**src/rtl/shreg_pkg.sv**
```systemverilog
// rtl/shreg_pkg.sv - mode encodings, per-bit select codes and shift-op decode for shift_reg_u
package shreg_pkg;

    localparam logic [2:0] MODE_HOLD = 3'd0;
    localparam logic [2:0] MODE_LOAD = 3'd1;
    localparam logic [2:0] MODE_SHL  = 3'd2;
    localparam logic [2:0] MODE_SHR  = 3'd3;
    localparam logic [2:0] MODE_ASR  = 3'd4;
    localparam logic [2:0] MODE_ROL  = 3'd5;
    localparam logic [2:0] MODE_ROR  = 3'd6;
    localparam logic [2:0] MODE_RSVD = 3'd7;

    // Per-bit next-value source: lo = neighbour at index i-1, hi = neighbour at index i+1
    typedef enum logic [1:0] {
        CELL_HOLD = 2'd0,
        CELL_LOAD = 2'd1,
        CELL_LO   = 2'd2,
        CELL_HI   = 2'd3
    } cell_sel_t;

    function automatic logic is_shift_mode(input logic [2:0] m);
        return (m >= MODE_SHL) && (m <= MODE_ROR);
    endfunction

endpackage

```
**src/rtl/shreg_cell.sv**
```systemverilog
// rtl/shreg_cell.sv - one storage bit: next-value mux plus flop with synchronous reset and clear
module shreg_cell
    import shreg_pkg::*;
(
    input  logic      clk,
    input  logic      rst_b,
    input  logic      clr,
    input  cell_sel_t sel,
    input  logic      load_val,
    input  logic      lo_val,
    input  logic      hi_val,
    output logic      q
);

    always_ff @(posedge clk) begin
        if (rst_b) begin
            q <= 1'b0;
        end else if (clr) begin
            q <= 1'b0;
        end else begin
            case (sel)
                CELL_LOAD: q <= load_val;
                CELL_LO:   q <= lo_val;
                CELL_HI:   q <= hi_val;
                default:   q <= q;
            endcase
        end
    end

endmodule

```
**src/rtl/shift_reg_u.sv**
```systemverilog
// rtl/shift_reg_u.sv - universal shift/rotate register; optional shift counter when SHREG_CNT_EN is defined
module shift_reg_u
    import shreg_pkg::*;
#(
    parameter  int WIDTH = 8,
    localparam int CNT_W = $clog2(WIDTH + 1)
) (
    input  logic             clk,
    input  logic             rst_b,
    input  logic             en,
    input  logic             clr,
    input  logic [2:0]       mode,
    input  logic [WIDTH-1:0] din,
    input  logic             sin,
    input  logic             cnt_ld,
    input  logic [CNT_W-1:0] cnt_init,
    output logic [WIDTH-1:0] q,
    output logic             sout,
    output logic [CNT_W-1:0] cnt,
    output logic             done
);

    cell_sel_t sel;
    logic      lo_edge;
    logic      hi_edge;

    always_comb begin
        sel = CELL_HOLD;
        if (en) begin
            case (mode)
                MODE_LOAD:                     sel = CELL_LOAD;
                MODE_SHL, MODE_ROL:            sel = CELL_LO;
                MODE_SHR, MODE_ASR, MODE_ROR:  sel = CELL_HI;
                default:                       sel = CELL_HOLD;
            endcase
        end
    end

    // Bits shifted into the two ends: serial input, sign copy or wrap-around
    always_comb begin
        lo_edge = (mode == MODE_ROL) ? q[WIDTH-1] : sin;
        case (mode)
            MODE_ASR: hi_edge = q[WIDTH-1];
            MODE_ROR: hi_edge = q[0];
            default:  hi_edge = sin;
        endcase
    end

    for (genvar i = 0; i < WIDTH; i++) begin : g_bit
        shreg_cell u_cell (
            .clk      (clk),
            .rst_b    (rst_b),
            .clr      (clr),
            .sel      (sel),
            .load_val (din[i]),
            .lo_val   ((i == 0) ? lo_edge : q[(i == 0) ? 0 : i-1]),
            .hi_val   ((i == WIDTH-1) ? hi_edge : q[(i == WIDTH-1) ? WIDTH-1 : i+1]),
            .q        (q[i])
        );
    end

    always_ff @(posedge clk) begin
        if (rst_b) begin
            sout <= 1'b0;
        end else if (clr) begin
            sout <= 1'b0;
        end else if (en) begin
            case (mode)
                MODE_LOAD:                     sout <= 1'b0;
                MODE_SHL, MODE_ROL:            sout <= q[WIDTH-1];
                MODE_SHR, MODE_ASR, MODE_ROR:  sout <= q[0];
                default:                       sout <= sout;
            endcase
        end
    end

`ifdef SHREG_CNT_EN
    logic shift_op;
    assign shift_op = en && is_shift_mode(mode) && !clr;

    // A preload on the final-shift edge wins and swallows the done pulse
    always_ff @(posedge clk) begin
        if (rst_b) begin
            cnt  <= '0;
            done <= 1'b0;
        end else begin
            done <= 1'b0;
            if (cnt_ld) begin
                cnt <= cnt_init;
            end else if (shift_op && (cnt != '0)) begin
                cnt <= cnt - CNT_W'(1);
                done <= (cnt == CNT_W'(1));
            end
        end
    end
`else
    logic unused_cnt_in;
    assign unused_cnt_in = ^{cnt_ld, cnt_init};
    assign cnt  = '0;
    assign done = 1'b0;
`endif

endmodule

```
**config.mk**
```make
export PLATFORM = asap7
export DESIGN_NAME = shift_reg_u
export DESIGN_NICKNAME = d
export VERILOG_FILES = /design/src/rtl/shreg_pkg.sv /design/src/rtl/shreg_cell.sv /design/src/rtl/shift_reg_u.sv
export SDC_FILE = /design/constraint.sdc
export NUM_CORES = 1
export LEC_CHECK = 0
export ABC_AREA = 1
export CAP_MARGIN = 10
export CORE_ASPECT_RATIO = 0.9
export CORE_MARGIN = 0.5
export CORE_UTILIZATION = 55
export CORNER = BC
export DETAILED_ROUTE_END_ITERATION = 8
export DONT_BUFFER_PORTS = 1
export PLACE_DENSITY = 0.76
export SETUP_SLACK_MARGIN = 40.0
export SLEW_MARGIN = 20
export SYNTH_ARGS = -nofsm -noshare
export SYNTH_HDL_FRONTEND = slang
export SYNTH_SLANG_ARGS = --single-unit
```
**constraint.sdc**
```tcl
# times in ps, capacitances in fF
create_clock -name clk -period 370 [get_ports clk]
set_input_delay 55.5 -clock clk [delete_from_list [all_inputs] [get_ports clk]]
set_output_delay 55.5 -clock clk [all_outputs]
set_load 1 [all_outputs]
```
**asap7_excerpts/config.mk**
```make
# Some lines of asap7/config.mk
# The design's config.mk overrides what is set with ?=.
export DONT_USE_CELLS          = *x1p*_ASAP7* *xp*_ASAP7*
export DONT_USE_CELLS          += SDF* ICG*
export PLACE_DENSITY ?= 0.60
export MIN_ROUTING_LAYER       ?= M2
export MIN_CLK_ROUTING_LAYER   ?= M4
export MAX_ROUTING_LAYER       ?= M7
```
**asap7_excerpts/tech.lef**
```lef
# Some lines of asap7/lef/asap7_tech_1x_201209.lef
LAYER M2
  TYPE ROUTING ;
  DIRECTION HORIZONTAL ;
  WIDTH 0.018 ;
  PITCH 0.045 0.036 ;
END M2
LAYER M3
  TYPE ROUTING ;
  DIRECTION VERTICAL ;
  PITCH 0.036 ;
  WIDTH 0.018 ;
END M3
LAYER M4
  TYPE ROUTING ;
  DIRECTION HORIZONTAL ;
  PITCH 0.048 ;
  WIDTH 0.024 ;
END M4
LAYER M5
  TYPE ROUTING ;
  DIRECTION VERTICAL ;
  PITCH 0.048 ;
  WIDTH 0.024 ;
END M5
LAYER M6
  TYPE ROUTING ;
  DIRECTION HORIZONTAL ;
  PITCH 0.064 ;
  WIDTH 0.032 ;
END M6
LAYER M7
  TYPE ROUTING ;
  DIRECTION VERTICAL ;
  PITCH 0.064 ;
  WIDTH 0.032 ;
  TYPE ROUTING ;
  DIRECTION VERTICAL ;
END M7
# Some lines of asap7/lef/asap7sc7p5t_28_R_1x_220121a.lef
SITE asap7sc7p5t
  CLASS CORE ;
  SIZE 0.054 BY 0.270 ;
END asap7sc7p5t
```
**asap7_excerpts/setRC.tcl**
```tcl
# Some lines of asap7/setRC.tcl
# Resistance in kohm and capacitance in fF, per um of wire. Final timing uses extracted values instead.
set_layer_rc -layer M2 -resistance 4.62311E-02 -capacitance 1.84542E-01
set_layer_rc -layer M3 -resistance 3.63251E-02 -capacitance 1.53955E-01
set_layer_rc -layer M4 -resistance 2.03083E-02 -capacitance 1.89434E-01
set_layer_rc -layer M5 -resistance 1.93005E-02 -capacitance 1.71593E-01
set_layer_rc -layer M6 -resistance 1.18619E-02 -capacitance 1.76146E-01
set_layer_rc -layer M7 -resistance 1.25311E-02 -capacitance 1.47030E-01
set_wire_rc -signal -resistance 3.23151E-02 -capacitance 1.73323E-01
set_wire_rc -clock -resistance 5.13971E-02 -capacitance 1.44549E-01
```
**asap7_excerpts/cells.lib**
```liberty
/* Parts of the Liberty data used for synthesis and timing (excerpt, values as in the source). It
   holds, for a selection of cell families, the type with the most instances after synthesis. Some
   cells of the worst setup path after synthesis are included. Delay tables are given for some arcs
   of that path, cut to the rows and columns near its slews and loads. Of an arc's conditions, only
   those that set its delay on the path are kept. Units and nominal conditions, the same in each
   file, are given once. Other cells, attributes and tables are omitted. */
/* asap7/lib/NLDM/asap7sc7p5t_AO_RVT_FF_nldm_211120.lib.gz */
library (asap7sc7p5t_AO_RVT_FF_nldm_211120) {
  delay_model : table_lookup;
  capacitive_load_unit (1,ff);
  leakage_power_unit : "1pW";
  time_unit : "1ps";
  voltage_unit : "1V";
  nom_temperature : 0;
  nom_voltage : 0.77;
  operating_conditions (PVT_0P77V_0C) {
    process : 1;
    temperature : 0;
    voltage : 0.77;
  }
  lu_table_template (delay_template_7x7_x1) {
    variable_1 : input_net_transition;
    variable_2 : total_output_net_capacitance;
  }
  cell (AOI21x1_ASAP7_75t_R) {
    area : 0.11664;
    leakage_power () {
      value : 80.7926;
    }
    pin (Y) {
      direction : output;
      function : "(!A1 * !B) + (!A2 * !B)";
      timing () {
        related_pin : "B";
        timing_sense : negative_unate;
        timing_type : combinational;
        when : "(A1 * !A2)";
        cell_rise (delay_template_7x7_x1) {
          index_1 ("5, 10, 20");
          index_2 ("0.36, 0.72");
          values ( \
            "6.58224, 7.57425", \
            "8.05003, 9.04459", \
            "10.1169, 11.4443" \
          );
        }
      }
    }
    pin (A1) {
      direction : input;
      capacitance : 1.23979;
    }
    pin (A2) {
      direction : input;
      capacitance : 1.08977;
    }
    pin (B) {
      direction : input;
      capacitance : 1.24162;
    }
  }
}
/* asap7/lib/NLDM/asap7sc7p5t_INVBUF_RVT_FF_nldm_220122.lib.gz */
library (asap7sc7p5t_INVBUF_RVT_FF_nldm_211120) {
  lu_table_template (delay_template_7x7_x1) {
    variable_1 : input_net_transition;
    variable_2 : total_output_net_capacitance;
  }
  cell (BUFx2_ASAP7_75t_R) {
    area : 0.0729;
    leakage_power () {
      value : 86.9786;
    }
    pin (Y) {
      direction : output;
      function : "A";
    }
    pin (A) {
      direction : input;
      capacitance : 0.577042;
    }
  }
  cell (BUFx4f_ASAP7_75t_R) {
    area : 0.11664;
    pin (Y) {
      direction : output;
      function : "A";
      timing () {
        related_pin : "A";
        timing_sense : positive_unate;
        timing_type : combinational;
        cell_fall (delay_template_7x7_x1) {
          index_1 ("5, 10, 20");
          index_2 ("5.76, 11.52");
          values ( \
            "15.0062, 18.7808", \
            "16.6978, 20.4654", \
            "19.7144, 23.497" \
          );
        }
      }
    }
    pin (A) {
      direction : input;
      capacitance : 1.08995;
    }
  }
  cell (INVx1_ASAP7_75t_R) {
    area : 0.04374;
    leakage_power () {
      value : 32.6162;
    }
    pin (Y) {
      direction : output;
      function : "!A";
    }
    pin (A) {
      direction : input;
      capacitance : 0.683716;
    }
  }
  cell (INVx3_ASAP7_75t_R) {
    area : 0.0729;
    pin (Y) {
      direction : output;
      function : "!A";
      timing () {
        related_pin : "A";
        timing_sense : negative_unate;
        timing_type : combinational;
        cell_rise (delay_template_7x7_x1) {
          index_1 ("10, 20");
          index_2 ("1.44, 2.88, 5.76");
          values ( \
            "5.52383, 7.24391, 9.95335", \
            "7.22276, 9.47072, 13.0249" \
          );
        }
      }
    }
    pin (A) {
      direction : input;
      capacitance : 1.95945;
    }
  }
}
/* asap7/lib/NLDM/asap7sc7p5t_OA_RVT_FF_nldm_211120.lib.gz */
library (asap7sc7p5t_OA_RVT_FF_nldm_211120) {
  lu_table_template (delay_template_7x7_x1) {
    variable_1 : input_net_transition;
    variable_2 : total_output_net_capacitance;
  }
  cell (OAI21x1_ASAP7_75t_R) {
    area : 0.11664;
    pin (Y) {
      direction : output;
      function : "(!A1 * !A2) + (!B)";
      timing () {
        related_pin : "A2";
        timing_sense : negative_unate;
        timing_type : combinational;
        cell_fall (delay_template_7x7_x1) {
          index_1 ("5, 10, 20");
          index_2 ("0.72, 1.44, 2.88");
          values ( \
            "6.1407, 7.62529, 10.5357", \
            "7.03989, 8.62288, 11.5487", \
            "8.36556, 10.1542, 13.3661" \
          );
        }
      }
    }
    pin (A1) {
      direction : input;
      capacitance : 1.23921;
    }
    pin (A2) {
      direction : input;
      capacitance : 1.07892;
    }
    pin (B) {
      direction : input;
      capacitance : 1.37889;
    }
  }
}
/* asap7/lib/NLDM/asap7sc7p5t_SIMPLE_RVT_FF_nldm_211120.lib.gz */
library (asap7sc7p5t_SIMPLE_RVT_FF_nldm_250407) {
  lu_table_template (delay_template_7x7) {
    variable_1 : input_net_transition;
    variable_2 : total_output_net_capacitance;
  }
  cell (NAND2x1_ASAP7_75t_R) {
    area : 0.08748;
    cell_leakage_power : 73.0228;
    leakage_power () {
      value : 73.0228;
    }
    pin (Y) {
      direction : output;
      function : "(!A) + (!B)";
    }
    pin (A) {
      direction : input;
      capacitance : 1.07898;
    }
    pin (B) {
      direction : input;
      capacitance : 1.08055;
    }
  }
  cell (NAND2x2_ASAP7_75t_R) {
    area : 0.1458;
    pin (Y) {
      direction : output;
      function : "(!A) + (!B)";
      timing () {
        related_pin : "B";
        timing_sense : negative_unate;
        timing_type : combinational;
        cell_rise (delay_template_7x7) {
          index_1 ("10, 20, 40");
          index_2 ("2.88, 5.76, 11.52, 23.04");
          values ( \
            "10.0419, 14.0515, 21.8378, 37.182", \
            "12.9648, 17.418, 25.23, 40.6147", \
            "17.103, 22.9483, 32.1045, 47.5638" \
          );
        }
      }
    }
    pin (A) {
      direction : input;
      capacitance : 2.09909;
    }
    pin (B) {
      direction : input;
      capacitance : 2.22176;
    }
  }
  cell (NAND3x1_ASAP7_75t_R) {
    area : 0.16038;
    pin (Y) {
      direction : output;
      function : "(!A) + (!B) + (!C)";
      timing () {
        related_pin : "A";
        timing_sense : negative_unate;
        timing_type : combinational;
        cell_fall (delay_template_7x7) {
          index_1 ("5, 10, 20");
          index_2 ("1.44, 2.88, 5.76");
          values ( \
            "6.86882, 9.77808, 15.4871", \
            "8.26124, 11.1899, 16.9259", \
            "10.0802, 13.7999, 19.8334" \
          );
        }
      }
    }
    pin (A) {
      direction : input;
      capacitance : 1.42068;
    }
    pin (B) {
      direction : input;
      capacitance : 1.38196;
    }
    pin (C) {
      direction : input;
      capacitance : 1.33341;
    }
  }
  cell (NOR2x1_ASAP7_75t_R) {
    area : 0.08748;
    cell_leakage_power : 45.8729;
    leakage_power () {
      value : 45.8729;
    }
    pin (Y) {
      direction : output;
      function : "(!A * !B)";
    }
    pin (A) {
      direction : input;
      capacitance : 1.08944;
    }
    pin (B) {
      direction : input;
      capacitance : 1.10419;
    }
  }
}
```
; Use of the excerpt's cells after synthesis
[synth_cells_by_type]
columns = cell, n, area_um2
row1 = NAND2x1, 23, 2.012
row2 = INVx1, 20, 0.875
row3 = AOI21x1, 13, 1.516
row4 = NOR2x1, 13, 1.137
row5 = BUFx2, 13, 0.948
row6 = OAI21x1, 11, 1.283
row7 = NAND3x1, 3, 0.481
row8 = NAND2x2, 2, 0.292
row9 = BUFx4f, 2, 0.233
row10 = INVx3, 2, 0.146
row11 = types not in the excerpt (9), 29, 5.351
row12 = total, 131, 14.274

; Slew, load and delay along the worst setup path after synthesis
; No wires, ideal clock.
[synth_path_start]
path_kind = in2reg
input_arrival_ps = 55.5
[synth_arcs]
columns = cell, arc, edge_in_out, input_transition_ps, output_load_fF, cell_delay_ps, out_arrival_ps
row1 = BUFx4f, A -> Y, fall -> fall, 0.0, 7.54, 14.5, 70.0
row2 = INVx3, A -> Y, fall -> rise, 12.6, 3.72, 8.7, 78.7
row3 = NAND3x1, A -> Y, rise -> fall, 10.8, 2.17, 9.9, 88.6
row4 = AOI21x1, A2 -> Y, fall -> rise, 15.2, 6.97, 26.0, 114.6
row5 = INVx3, A -> Y, rise -> fall, 46.4, 4.87, 14.1, 128.7
row6 = NAND2x2, B -> Y, fall -> rise, 17.8, 7.80, 19.4, 148.1
row7 = BUFx6f, A -> Y, rise -> rise, 29.4, 11.94, 21.8, 169.9
row8 = OAI21x1, A2 -> Y, rise -> fall, 15.8, 1.24, 9.0, 179.0
row9 = AOI21x1, B -> Y, fall -> rise, 16.8, 0.62, 10.4, 189.3
[synth_path_end]
t_arrival_ps = 189.3
t_required_ps = 355.2
setup_slack_ps = 165.9

==> summary.txt <==
Drt
  • Top sig layer: M5
  • Routed WL: 194 um
  • DRT antenna net count: 0
  • 1st-iter DRT viols: 19
  • DRC Markers: 0
  • DRT Pass-1 Iters: 2
  • M2 WL: 63 um
  • WL/cell: 1.25 um
  • Wire length on M3: 94 um
  • M4 WL: 26 um
  • Total number of vias: 880
  • Via density: 5.68

STA
  • RSZ-0062 raised after global routing: false
  • Period minus WS final: 183 ps
  • Slew of the pin with the lowest slew margin: 121 ps
  • Setup WS post-layout: 187 ps
  • Max Clock Skew: 1.41 ps
  • # setup viols final: 0
  • Hold Vio Cnt, Final: 0
  • Setup_tns: 0 ps
  • Max_slew headroom: 62.3%
  • Max-slew violation count: 0
  • F_max: 5460 MHz
  • Fin crit share: 49.5%

Placed design
  • Pre-CTS setup slack: 150 ps
  • DP Wirelength: 159 um
  • IO buf count: 0
  • RePlAce Congestion: 0.489
  • Area after DPL: 13.9 sq um

Synthesis
  • Synth warn: 1
  • Synthesized area per cell: 0.109 sq um
  • Sequential share of the synthesized area: 18.4%
  • Complex-gate fraction of the synthesized area: 20.6%
  • Adder-cell share of the synthesized area: 0%
  • Main combinational cell family by area after synthesis: simple AND/OR/NAND/NOR gates
  • Post-Syn Instances: 131
  • Syn Std Cell Area: 14.3 sq um
  • Simple-gate share of the synthesized area: 42.0%
  • Number of synthesized register bits: 9
  • Cell variety after synth: 19
  • Post-synthesis xor/xnor area fraction: 0%

Setup path
  • Most frequent CP cell: INVx1
  • Top delay family on crit path: simple AND/OR/NAND/NOR gates
  • CP Cell Sequence: NAND2x2 > INVx1 > NOR3x1 > INVx1 > OAI21x1 > NOR2x1 > AOI21x1
  • Worst endpoint data arrival time: 203 ps
  • CP Capture Type: flip-flop
  • Startpoint Class: input pin
  • Worst EP required: 390 ps
  • Buffers and inverters on the worst path: 2
  • Critical path class: in2reg
  • Slowest cell on crit path: NOR3x1
  • Crit-path max FO: 14
  • CP peak stage delay: 57 ps

Global route
  • Number of global-route vias before repair: 832
  • Grt ovf: 0
  • First-pass GRT wire length: 340 um
  • GRT Resource Usage Total: 7.32%
  • Largest net degree at the start of global routing: 17

Layout
  • Area delta synth->final: -0.716%
  • Ant. Diodes: 0
  • Commonest non-fill, non-tap cell in the layout: NAND2x1
  • Most frequent cells in the layout: 23 x NAND2x1, 20 x INVx1, 13 x AOI21x1, 13 x NOR2x1, 11 x OAI21x1
  • Layout cell share with drive strength beyond 1: 9.92%
  • Finished Core Util: 58.3%
  • Final instance area: 14.2 sq um
  • Net count, final: 143

Floorplanning
  • Die extent in y: 5.83 um
  • Initial cell density of the core: 58.8%
  • Row count: 17
  • Die span in x: 6.37 um
  • Core Region: 24.3 sq um
  • Io pins: 35
  • Die ar.: 37.1 sq um

Pwr
  • Worst IR Drop VDD: 2.57 mV
  • Tot Pwr: 0.0986 mW
  • Leak: 7.57 nW
  • PD cells: 6960 nW/um^2

Worst hold path
  • Worst Hold Class: in2reg

CTS
  • Post-CTS Setup Repair Bufs: 0
  • Hold_buf cts: 0
  • Clock slew seen by the registers of the worst setup and hold paths: 14 ps
  • Cts bufs inserted: 3
  • Root Buffer: BUFx2
  • # resized after CTS: 0
  • Clock Latency Late Sink: 29 ps
  • TritonCTS clock tree: built
  • CTS HTree Levels: 1
  • Clk sinks: 9
  • Clk buf depth: 2

Job
  • Max_cap viols: 0

Run status
  • Status: finished, final reports clean
## final timing paths
check,startpoint,endpoint,slack (ps),depth (start not counted)
max,mode[0],g_bit[7].u_cell.q$_SDFFE_PP0P_,187,7
min,din[7],g_bit[7].u_cell.q$_SDFFE_PP0P_,32,2
max reg2reg,g_bit[7].u_cell.q$_SDFFE_PP0P_,g_bit[6].u_cell.q$_SDFFE_PP0P_,251,5
min reg2reg,sout$_SDFFE_PP0P_,sout$_SDFFE_PP0P_,49,3
## cells by family (layout without fill, tap and decap cells)
group	count (synthesis)	in the layout
AO/OA/AOI/OAI	25	25
flip-flops	9	9
other	1	5
AND/OR/NAND/NOR	55	55
buffers and inverters	41	27
## stage by stage
step,instances,hold slack (ps)
finish,155,32.1
global route,155,30.6
CTS,155,31.4
detailed placement,151,49.2
global placement,151,48.6
floorplan,135,47.0
## sequential cells by signal, summed over array words and instances (netlist names)
register,cells
g_bit.u_cell.q,8
sout,1
## power by group
group / leakage, nW / internal [mW] / switching, mW
clock network: 0.174 / 0.0143 / 0.0136
registers: 1.47 / 0.0392 / 0.000691
logic: 5.92 / 0.00915 / 0.0216
## cells in the mapped netlist
master / n / area share [%]
NAND2x1: 23 / 14
INVx1: 20 / 6.1
AOI21x1: 13 / 11
BUFx2: 13 / 6.6
NOR2x1: 13 / 8.0
OAI21x1: 11 / 9.0
NOR3x1: 10 / 11
DFFHQNx1: 9 / 18
NAND3x1: 3 / 3.4
BUFx3: 2 / 1.2
BUFx4f: 2 / 1.6
BUFx6f: 2 / 2.0
INVx3: 2 / 1.0
NAND2x2: 2 / 2.0
NOR2x2: 2 / 2.0
AND2x2: 1 / 0.61
AOI22x1: 1 / 1.0
OR3x1: 1 / 0.61
TIELOx1: 1 / 0.31
## metal layers
layer	up-vias	global-route usage [%]
M7	-	0
M6	0	0
M5	0	3.04
M4	17	5.45
M3	61	13.6
M2	437	14.2
M1	365	-
## cell type report
type	instances	area, sq um
Tap cell	34	0.991
Timing Repair Buffer	1	0.0875
Sequential cell	9	2.62
Clock buffer	4	0.292
Multi-Input combinational cell	80	8.94
Tie cell	5	0.219
Fill cell	151	10.1
Inverter	22	1.02
No activity file was read; power rests on OpenSTA's default activity.
